$ cat config.mk
export PLATFORM = ihp-sg13g2
export DESIGN_NAME = kbd_state_table_flat
export DESIGN_NICKNAME = d
export VERILOG_FILES = /design/src/rtl/kbd_pkg.sv /design/src/rtl/kbd_state_table_if.sv /design/src/rtl/kbd_event_fifo.sv /design/src/rtl/kbd_state_table.sv /design/src/flat_wrapper.sv
export SDC_FILE = /design/constraint.sdc
export NUM_CORES = 2
export LEC_CHECK = 0
export ABC_AREA = 1
export BUFFER_PORTS_ARGS = -buffer_cell sg13g2_buf_1
export CAP_MARGIN = 15
export CORE_MARGIN = 20
export CORE_UTILIZATION = 58
export DETAILED_ROUTE_END_ITERATION = 12
export PLACE_DENSITY = 0.79
export SYNTH_ARGS = -nofsm -noshare
export SYNTH_HDL_FRONTEND = slang
export SYNTH_SLANG_ARGS = --single-unit
export TNS_END_PERCENT = 5
$ cat constraint.sdc
create_clock -name clk -period 10.9 [get_ports clk]
set_clock_uncertainty 0.15 [all_clocks]
set_input_delay 2.18 -clock clk [delete_from_list [all_inputs] [get_ports clk]]
set_output_delay 2.18 -clock clk [all_outputs]
set_load 0.05 [all_outputs]
$ cat src/rtl/kbd_pkg.sv
// Shared PS/2 set-2 decoder definitions: FSM states, prefix bytes, key codes and widths.
package kbd_pkg;

    typedef enum logic [2:0] {
        ST_IDLE,
        ST_BRK,
        ST_EXT,
        ST_EXT_BRK,
        ST_PAUSE
    } kbd_state_e;

    localparam logic [7:0] PFX_EXT   = 8'hE0;
    localparam logic [7:0] PFX_BRK   = 8'hF0;
    localparam logic [7:0] PFX_PAUSE = 8'hE1;

    localparam int IDX_W = 9;
    localparam int EVT_W = 10;

    localparam logic [IDX_W-1:0] KEY_LSHIFT = 9'h012;
    localparam logic [IDX_W-1:0] KEY_RSHIFT = 9'h059;

    // Pause is E1 followed by seven bytes; the counter value on the last one.
    localparam logic [2:0] PAUSE_LAST = 3'd6;

    function automatic logic [EVT_W-1:0] pack_evt(input logic brk, input logic [IDX_W-1:0] idx);
        return {brk, idx};
    endfunction

endpackage

$ cat src/rtl/kbd_state_table_if.sv
// Byte-input, key-state read and event-stream bundle of kbd_state_table.
interface kbd_state_table_if
    import kbd_pkg::*;
#(
    parameter int NUM_RD = 2
) ();

    logic [7:0]              byte_in;
    logic                    byte_valid;
    logic                    clear_all;
    logic [NUM_RD*IDX_W-1:0] rd_addr;
    logic [NUM_RD-1:0]       rd_pressed;
    logic                    shift;
    logic                    any_pressed;
    logic [EVT_W-1:0]        evt_data;
    logic                    evt_valid;
    logic                    evt_ready;
    logic                    evt_overflow;

    modport master (
        output byte_in, byte_valid, clear_all, rd_addr, evt_ready,
        input  rd_pressed, shift, any_pressed, evt_data, evt_valid, evt_overflow
    );

    modport slave (
        input  byte_in, byte_valid, clear_all, rd_addr, evt_ready,
        output rd_pressed, shift, any_pressed, evt_data, evt_valid, evt_overflow
    );

endinterface

$ cat src/rtl/kbd_event_fifo.sv
// Synchronous FWFT FIFO for key events; a push while full is accepted only with a pop.
module kbd_event_fifo #(
    parameter int DEPTH = 8,
    parameter int WIDTH = 10
) (
    input  logic             clk,
    input  logic             rst,
    input  logic             push,
    input  logic [WIDTH-1:0] din,
    input  logic             pop,
    output logic [WIDTH-1:0] dout,
    output logic             empty,
    output logic             full
);

    localparam int AW = (DEPTH > 1) ? $clog2(DEPTH) : 1;

    logic [WIDTH-1:0] mem [DEPTH];
    logic [AW:0]      wr_ptr_q;
    logic [AW:0]      rd_ptr_q;
    logic             wr_en;
    logic             rd_en;

    assign empty = (wr_ptr_q == rd_ptr_q);
    assign full  = (wr_ptr_q[AW] != rd_ptr_q[AW]) && (wr_ptr_q[AW-1:0] == rd_ptr_q[AW-1:0]);
    assign rd_en = pop && !empty;
    assign wr_en = push && (!full || rd_en);
    assign dout  = mem[rd_ptr_q[AW-1:0]];

    always_ff @(posedge clk or posedge rst) begin
        if (rst) begin
            wr_ptr_q <= '0;
            rd_ptr_q <= '0;
        end else begin
            if (wr_en) wr_ptr_q <= wr_ptr_q + 1'b1;
            if (rd_en) rd_ptr_q <= rd_ptr_q + 1'b1;
        end
    end

    // Storage carries data only; occupancy lives in the pointers.
    always_ff @(posedge clk) begin
        if (wr_en) mem[wr_ptr_q[AW-1:0]] <= din;
    end

endmodule

$ cat src/rtl/kbd_state_table.sv
// PS/2 set-2 key-state table with decoder FSM, registered read ports and status.
// Optional event FIFO enabled by defining KBD_EVENT_FIFO_EN.
module kbd_state_table
    import kbd_pkg::*;
#(
    parameter int NUM_RD     = 2,
    parameter int FIFO_DEPTH = 8
) (
    input logic                clk,
    input logic                rst,
    kbd_state_table_if.slave   bus
);

    kbd_state_e        state_q;
    logic [2:0]        pause_cnt_q;
    logic [511:0]      key_tbl_q;

    logic              key_done;
    logic              key_brk;
    logic [IDX_W-1:0]  key_idx;
    logic              pause_done;

    logic [NUM_RD-1:0] rd_pressed_p1;
    logic              shift_p1;
    logic              any_p1;

    // Decode whether the byte on this cycle completes a key sequence.
    always_comb begin
        key_done   = 1'b0;
        key_brk    = 1'b0;
        key_idx    = {1'b0, bus.byte_in};
        pause_done = 1'b0;
        if (bus.byte_valid) begin
            unique case (state_q)
                ST_IDLE: begin
                    key_done = (bus.byte_in != PFX_BRK) && (bus.byte_in != PFX_EXT) &&
                               (bus.byte_in != PFX_PAUSE);
                end
                ST_EXT: begin
                    key_done = (bus.byte_in != PFX_BRK);
                    key_idx  = {1'b1, bus.byte_in};
                end
                ST_BRK: begin
                    key_done = 1'b1;
                    key_brk  = 1'b1;
                end
                ST_EXT_BRK: begin
                    key_done = 1'b1;
                    key_brk  = 1'b1;
                    key_idx  = {1'b1, bus.byte_in};
                end
                ST_PAUSE: begin
                    pause_done = (pause_cnt_q == PAUSE_LAST);
                end
                default: ;
            endcase
        end
    end

    always_ff @(posedge clk or posedge rst) begin
        if (rst) begin
            state_q     <= ST_IDLE;
            pause_cnt_q <= '0;
            key_tbl_q   <= '0;
        end else if (bus.clear_all) begin
            state_q     <= ST_IDLE;
            pause_cnt_q <= '0;
            key_tbl_q   <= '0;
        end else if (bus.byte_valid) begin
            if (key_done) key_tbl_q[key_idx] <= ~key_brk;
            unique case (state_q)
                ST_IDLE: begin
                    case (bus.byte_in)
                        PFX_BRK:   state_q <= ST_BRK;
                        PFX_EXT:   state_q <= ST_EXT;
                        PFX_PAUSE: begin
                            state_q     <= ST_PAUSE;
                            pause_cnt_q <= '0;
                        end
                        default:   state_q <= ST_IDLE;
                    endcase
                end
                ST_EXT:     state_q <= (bus.byte_in == PFX_BRK) ? ST_EXT_BRK : ST_IDLE;
                ST_BRK,
                ST_EXT_BRK: state_q <= ST_IDLE;
                ST_PAUSE: begin
                    if (pause_done) begin
                        state_q     <= ST_IDLE;
                        pause_cnt_q <= '0;
                    end else begin
                        pause_cnt_q <= pause_cnt_q + 3'd1;
                    end
                end
                default:    state_q <= ST_IDLE;
            endcase
        end
    end

    // ---- stage p1: registered views of the pre-update table ----
    always_ff @(posedge clk or posedge rst) begin
        if (rst) begin
            rd_pressed_p1 <= '0;
            shift_p1      <= 1'b0;
            any_p1        <= 1'b0;
        end else begin
            for (int i = 0; i < NUM_RD; i++) begin
                rd_pressed_p1[i] <= key_tbl_q[bus.rd_addr[i*IDX_W +: IDX_W]];
            end
            shift_p1 <= key_tbl_q[KEY_LSHIFT] | key_tbl_q[KEY_RSHIFT];
            any_p1   <= |key_tbl_q;
        end
    end

    assign bus.rd_pressed  = rd_pressed_p1;
    assign bus.shift       = shift_p1;
    assign bus.any_pressed = any_p1;

`ifdef KBD_EVENT_FIFO_EN
    logic             evt_push;
    logic [EVT_W-1:0] evt_word;
    logic             evt_pop;
    logic             fifo_empty;
    logic             fifo_full;
    logic [EVT_W-1:0] fifo_dout;
    logic             ovf_q;

    // Typematic repeats and redundant breaks change nothing, so they post nothing.
    assign evt_push = !bus.clear_all &&
                      (pause_done || (key_done && (key_tbl_q[key_idx] == key_brk)));
    assign evt_word = pause_done ? pack_evt(1'b0, {1'b1, PFX_PAUSE}) : pack_evt(key_brk, key_idx);
    assign evt_pop  = bus.evt_ready && !fifo_empty;

    kbd_event_fifo #(
        .DEPTH (FIFO_DEPTH),
        .WIDTH (EVT_W)
    ) u_fifo (
        .clk   (clk),
        .rst   (rst),
        .push  (evt_push),
        .din   (evt_word),
        .pop   (evt_pop),
        .dout  (fifo_dout),
        .empty (fifo_empty),
        .full  (fifo_full)
    );

    always_ff @(posedge clk or posedge rst) begin
        if (rst) begin
            ovf_q <= 1'b0;
        end else if (bus.clear_all) begin
            ovf_q <= 1'b0;
        end else if (evt_push && fifo_full && !evt_pop) begin
            ovf_q <= 1'b1;
        end
    end

    assign bus.evt_data     = fifo_dout;
    assign bus.evt_valid    = !fifo_empty;
    assign bus.evt_overflow = ovf_q;
`else
    assign bus.evt_data     = '0;
    assign bus.evt_valid    = 1'b0;
    assign bus.evt_overflow = 1'b0;
`endif

endmodule

$ cat src/flat_wrapper.sv
// flat-port wrapper written by rule: the top's interface ports become plain ports
module kbd_state_table_flat import kbd_pkg::*;
#(
    parameter int NUM_RD     = 2,
    parameter int FIFO_DEPTH = 8
)
  (clk, rst, bus_byte_in, bus_byte_valid, bus_clear_all, bus_rd_addr, bus_evt_ready, bus_rd_pressed, bus_shift, bus_any_pressed, bus_evt_data, bus_evt_valid, bus_evt_overflow);
  kbd_state_table_if #(.NUM_RD(NUM_RD)) bus_i ();
  input logic clk;
  input logic rst;
  input wire logic [$bits(bus_i.byte_in)-1:0] bus_byte_in;
  input wire logic [$bits(bus_i.byte_valid)-1:0] bus_byte_valid;
  input wire logic [$bits(bus_i.clear_all)-1:0] bus_clear_all;
  input wire logic [$bits(bus_i.rd_addr)-1:0] bus_rd_addr;
  input wire logic [$bits(bus_i.evt_ready)-1:0] bus_evt_ready;
  output wire logic [$bits(bus_i.rd_pressed)-1:0] bus_rd_pressed;
  output wire logic [$bits(bus_i.shift)-1:0] bus_shift;
  output wire logic [$bits(bus_i.any_pressed)-1:0] bus_any_pressed;
  output wire logic [$bits(bus_i.evt_data)-1:0] bus_evt_data;
  output wire logic [$bits(bus_i.evt_valid)-1:0] bus_evt_valid;
  output wire logic [$bits(bus_i.evt_overflow)-1:0] bus_evt_overflow;
  assign bus_i.byte_in = bus_byte_in;
  assign bus_i.byte_valid = bus_byte_valid;
  assign bus_i.clear_all = bus_clear_all;
  assign bus_i.rd_addr = bus_rd_addr;
  assign bus_i.evt_ready = bus_evt_ready;
  assign bus_rd_pressed = bus_i.rd_pressed;
  assign bus_shift = bus_i.shift;
  assign bus_any_pressed = bus_i.any_pressed;
  assign bus_evt_data = bus_i.evt_data;
  assign bus_evt_valid = bus_i.evt_valid;
  assign bus_evt_overflow = bus_i.evt_overflow;
  kbd_state_table #(.NUM_RD(NUM_RD), .FIFO_DEPTH(FIFO_DEPTH)) u_core (.clk(clk), .rst(rst), .bus(bus_i));
endmodule
== After elaboration in Yosys (flattened, before gate mapping) ==
Index checks and enable logic that the tools add are counted.

* Div/mod/pow operators: 0
* Add/subtract/negate cells: 1
* Bitwise gates (word level): 2
* $lt $le $gt $ge: 4
* $mul: 0
* Reductions and logical operators: 13
* Shift-type cells: 0
* Muxes and demuxes: 29
* Eq/ne operators: 13

{| class="wikitable"
|+ Operators with widths
! cell !! number
|-
| $mux 512 || 3
|-
| $bwmux 512 || 1
|-
| $reduce_or 512->1 || 1
|-
| $lt 9x10->1 const B || 3
|-
| $eq 8x8->1 const B || 3
|-
| $ne 8x8->1 const B || 3
|-
| $mux 3 || 7
|-
| $bmux 1 s9 || 2
|-
| $mux 9 || 2
|-
| $pmux 3 s3 || 2
|-
| $demux 1 s9 || 1
|-
| $ge 9x1->1 const B || 1
|-
| $mux 1 || 8
|-
| $eq 3x2->1 const B || 2
|-
| $eq 3x3->1 const B || 2
|-
| $pmux 3 s2 || 1
|-
| $reduce_and 2->1 || 2
|-
| $reduce_bool 2->1 || 2
|-
| $reduce_or 2->1 || 2
|-
| $add 3x1->3 const B || 1
|-
| $eq 3x1->1 const B || 1
|-
| $logic_and 1x1->1 || 3
|-
| $logic_not 3->1 || 1
|-
| $ne 3x2->1 const B || 1
|-
| other kinds (7) || 7
|}

* Memories: 0
* Latch bits: 0
* Memory bits (read-only): 0
* Word-level logic and storage cells: 68
* RAM bits: 0
* Flip-flop bits (word level): 522
* Output and inout bits: 16
* Bits of input ports: 31

== Logic depth before layout (Yosys ltp) ==
* Depth after elaboration: 12
* Depth in mapped cells: 18
* Depth with buffers taken out: 15

== Worst setup path before layout ==
OpenSTA, ideal clock, no wires.

* Kind: input to register
* Start point: input port bus_byte_in[2]
* End point: register u_core.key_tbl_q[130]
* Arrival: 3.228 ns
* Setup slack: 7.395 ns
* Setup time: 0.126 ns
* Stages: 15
* Required time: 10.624 ns
* Buffers on the path: 5
* Cell sequence: buf_4 nor2_2 inv_4 nor2_2 buf_8 inv_8 nor2_2 o21ai_1 a21o_1 buf_8 buf_16 buf_16 o21ai_1 nand2_2 o21ai_1

* Word-level cells in the longest chain between the ends: 10
* Elaborated cells on any way between the ends: 20
* Classes of those cells: order compare: 2; eq/ne: 3; mux: 10; reduce/logical: 5

{| class="wikitable"
|+ RTL lines
! element !! line !! text
|-
| from (decl) || flat_wrapper.sv:11 || <nowiki>input wire logic [$bits(bus_i.byte_in)-1:0] bus_byte_in;</nowiki>
|-
| $mux 9 || kbd_state_table.sv:34 || <nowiki>unique case (state_q)</nowiki>
|-
| $mux 9 || kbd_state_table.sv:33 || <nowiki>if (bus.byte_valid) begin</nowiki>
|-
| $lt 9x10->1 (not written as such) / $ge 9x1->1 (equally long branches) || kbd_state_table.sv:70 || <nowiki>if (key_done) key_tbl_q[key_idx] <= ~key_brk;</nowiki>
|-
| $logic_and 1x1->1 (not written as such) || kbd_state_table.sv:70 ||
|-
| $mux 1 (not written as such) || kbd_state_table.sv:70 ||
|-
| $demux 1 s9 || kbd_state_table.sv:70 ||
|-
| $bwmux 512 || kbd_state_table.sv:70 ||
|-
| $mux 512 || kbd_state_table.sv:70 ||
|-
| $mux 512 || kbd_state_table.sv:69 || <nowiki>end else if (bus.byte_valid) begin</nowiki>
|-
| $mux 512 || kbd_state_table.sv:65 || <nowiki>end else if (bus.clear_all) begin</nowiki>
|-
| to (signal, indexed assignment) || kbd_state_table.sv:70 ||
|-
| to (decl) || kbd_state_table.sv:16 || <nowiki>logic [511:0] key_tbl_q;</nowiki>
|}

Several ways; a longest one is shown, not always the timed one. The select of a mux whose other input is x is not followed.
A chain may end at the register's enable or synchronous reset.

== Final worst setup path ==
* Start point: input port bus_byte_in[0]
* End point: register u_core.key_tbl_q[66]

Same word-level chain as after synthesis.

==> flow_summary.yaml <==
placed_design:
  gp_congestion: 0.545
  dp_cells: 6009
  hpwl_mm: 143
  portBuffers: 33
floorplanning:
  core_um2: 123000
  io_pins: 47
  dieArea_um2: 155000
  std_cell_rows: 92
  taps: 0
  initial_core_util_pct: 59.0
  die-width_um: 393
  die_h_um: 393
synthesis:
  netlist_area_um2: 72400
  ys_seq_elements: 522
  syn_avg_cell_area_um2: 12.5
  syn_inst: 5791
  yosys_warnings: 1
  yosysSeqAreaShare_pct: 35.3
  synthDistinctLibCells: 31
setup_path:
  r2r_setup_slack_ns: 8.31
  required_ns: 10.96
  criticalPathCategory: "input port to flip-flop"
  critPathMaxFanout: 8
  timing.rr.end: "u_core.key_tbl_q[66]$_DFFE_PP0P_"
  cp.arrival_ns: 5.06
  cp-endpoint: "u_core.key_tbl_q[66]$_DFFE_PP0P_"
  startpoint: "bus_byte_in[0]"
  cp-start-kind: "input port"
  crit_path_end_kind: "flip-flop"
  ff2ff_path_depth: 11
  r2r-start: "u_core.state_q[2]$_DFFE_PP0P_"
grt:
  grt_overflow_total: 0
  antenna_found_initial: 2
  grt_max_degree: 17
  grt_use_total_pct: 15.7
  grt_pass1_vias: 39100
  grt_pass1_wl_mm: 287
cts:
  post_cts.repair.setup_buffers: 0
  cts_root_buf: "buf_16"
  cts_resized: 0
  ctsHtreeMaxLevel: 4
  cts_tree: "done"
  ctsLongestPathBuffers: 3
  ctsHoldBuffers: 0
  path_clk_slew_ns: 0.02
  cts_buffers: 83
  cts.sinks: 522
  clk_latency_ns: 0.35
layout:
  fin_nets: 6125
  area_delta_synth_final_pct: 2.66
  drive_gt1_share_pct: 5.76
  final_cells: 6107
  diodes: 0
detailed_routing:
  drc: 0
  avgViaCountPerCell: 6.96
  drt-metal2-wl_mm: 79.7
  wl_metal3_mm: 88.3
  firstDrtPassIters: 5
  wl_per_cell_um: 31.4
  postRouteAntennaNets: 0
  dr.first_iter.drc_count: 4180
  wl_metal4_mm: 22.3
  drt_wl_total_mm: 192
  dr_total_vias: 42500
status:
  violations: "fanout limit"
  status: "finished, violations left"
pwr:
  power_density_nw_per_um2: 67.1
  peakVddDrop_v: 0.00713
  leakage_nw: 3370
timing:
  rsz0062_at_grt: "false"
  drv_fanout: 1
  finalHoldViolCount: 0
  slew_viol_final: 0
  tightest_slew_ns: 0.821
  period_needed_ns: 5.00
  hold_ws_ns: 0.150
  relSlewSlack_pct: 67.3
  period_share_pct: 45.8
  finalSetupViolCount: 0
  tns_ns: 0
  max_freq_ghz: 0.200
worst_hold_path:
  hold_path_class: "flip-flop to flip-flop"
flow_run:
  cap_violations: 0
-- logic make-up after synthesis --
logic type	count (synthesis)	synth area share, %
and+or+nand+nor	2953	34.4
buffers and inverters	1188	16.1
AOI/OAI and AO/OA	1127	14.1
other	1	0.0100
DFF	522	35.3
-- cell type report --
cell class / instances / area, um2
fillers: 6702 / 48400
multi-input cells: 4080 / 35200
flip-flops and latches: 522 / 25600
repair buffers: 759 / 5510
clock buffers: 98 / 4450
inverters: 636 / 3540
tie cells: 12 / 87.1
-- sequential cells by signal, indices dropped and copies added (netlist names) --
| name | flops |
|---|---|
| u_core.bus.any_pressed | 1 |
| u_core.state_q | 3 |
| u_core.key_tbl_q | 512 |
| u_core.bus.shift | 1 |
| u_core.bus.rd_pressed | 2 |
| u_core.pause_cnt_q | 3 |
-- power breakdown --
group	internal, mW	switching (mW)
clock	1.30	0.645
combinational	0.109	0.323
sequential	2.60	0.00252
total	4.01	0.971
-- critical path, cell delays in order --
cell      delay [ns]
buf_1           0.11
nor2_2          0.11
nand2_1         0.47
nor3_2          0.24
o21ai_1         0.13
nand3b_1        0.19
buf_1           0.18
buf_1           0.22
buf_1           0.25
buf_1           0.27
buf_1           0.21
buf_1           0.19
buf_1           0.21
o21ai_1         0.10
-- cell usage after synthesis (all sizes together) --
cell | n | share of area, %
a21o | 3 | 0.053
a21oi | 193 | 2.4
a22oi | 1 | 0.015
and2 | 13 | 0.16
and3 | 2 | 0.035
buf | 552 | 11
dfrbpq | 522 | 35
inv | 636 | 4.9
nand2 | 1317 | 14
nand2b | 92 | 1.2
nand3 | 935 | 12
nand3b | 14 | 0.25
nand4 | 34 | 0.51
nor2 | 378 | 3.8
nor2b | 2 | 0.025
nor3 | 29 | 0.41
nor4 | 136 | 2.0
o21ai | 930 | 12
or2 | 1 | 0.013
tielo | 1 | 0.010
-- through the flow --
stage	total power [mW]	setup slack [ns]	util (%)	area, um2
after detailed placement	3.04	5.64	56.9	69900
after global routing	5.08	5.74	60.6	74300
after floorplan	3.00	3.95	-	72500
after CTS	4.96	6.02	60.6	74300
after global placement	3.03	5.65	56.9	69900
final	4.99	5.90	60.6	74300
-- layer usage --
| metal | vias to the layer above | GRT usage [%] | share of wire [%] |
|---|---|---|---|
| Metal5 | - | 0.103 | 0.72 |
| Metal4 | 146 | 1.80 | 12 |
| Metal1 | 19900 | - | - |
| Metal2 | 19400 | 35.9 | 42 |
| Metal3 | 3015 | 26.2 | 46 |
-- worst min path at each step --
stage / from / endpoint / slack, ns / depth (start not counted)
2_1_floorplan: u_core.key_tbl_q[224]$_DFFE_PP0P_ / u_core.key_tbl_q[224]$_DFFE_PP0P_ / 0.11 / 2
3_3_place_gp: u_core.key_tbl_q[165]$_DFFE_PP0P_ / u_core.key_tbl_q[165]$_DFFE_PP0P_ / 0.14 / 2
3_5_place_dp: u_core.key_tbl_q[53]$_DFFE_PP0P_ / u_core.key_tbl_q[53]$_DFFE_PP0P_ / 0.14 / 2
4_1_cts: u_core.key_tbl_q[53]$_DFFE_PP0P_ / u_core.key_tbl_q[53]$_DFFE_PP0P_ / 0.15 / 2
5_1_grt: u_core.key_tbl_q[53]$_DFFE_PP0P_ / u_core.key_tbl_q[53]$_DFFE_PP0P_ / 0.16 / 2
6_report: u_core.key_tbl_q[53]$_DFFE_PP0P_ / u_core.key_tbl_q[53]$_DFFE_PP0P_ / 0.15 / 2
-- cell usage in the layout, fill, tap and decap left out --
master | synthesis | routed
and2_1 | 13 | 13
nor2b_1 | 2 | 2
nor3_2 | 5 | 5
inv_1 | 610 | 609
nand3_1 | 935 | 935
tielo | 1 | 12
buf_1 | 185 | 759
a21oi_1 | 193 | 193
nor2_2 | 8 | 8
nor4_1 | 136 | 136
nand4_1 | 34 | 34
a22oi_1 | 1 | 1
buf_16 | 29 | 98
and3_2 | 1 | 1
inv_8 | 2 | 2
a21o_1 | 3 | 3
or2_1 | 1 | 1
and3_1 | 1 | 1
nand2b_1 | 92 | 92
nand2_2 | 213 | 213
nor3_1 | 24 | 24
inv_4 | 3 | 3
nand2_1 | 1104 | 1104
dfrbpq_1 | 522 | 522
inv_2 | 21 | 22
o21ai_1 | 930 | 930
nor2_1 | 370 | 370
nand3b_1 | 14 | 14
Note: power is estimated with default switching activity, not from simulation.
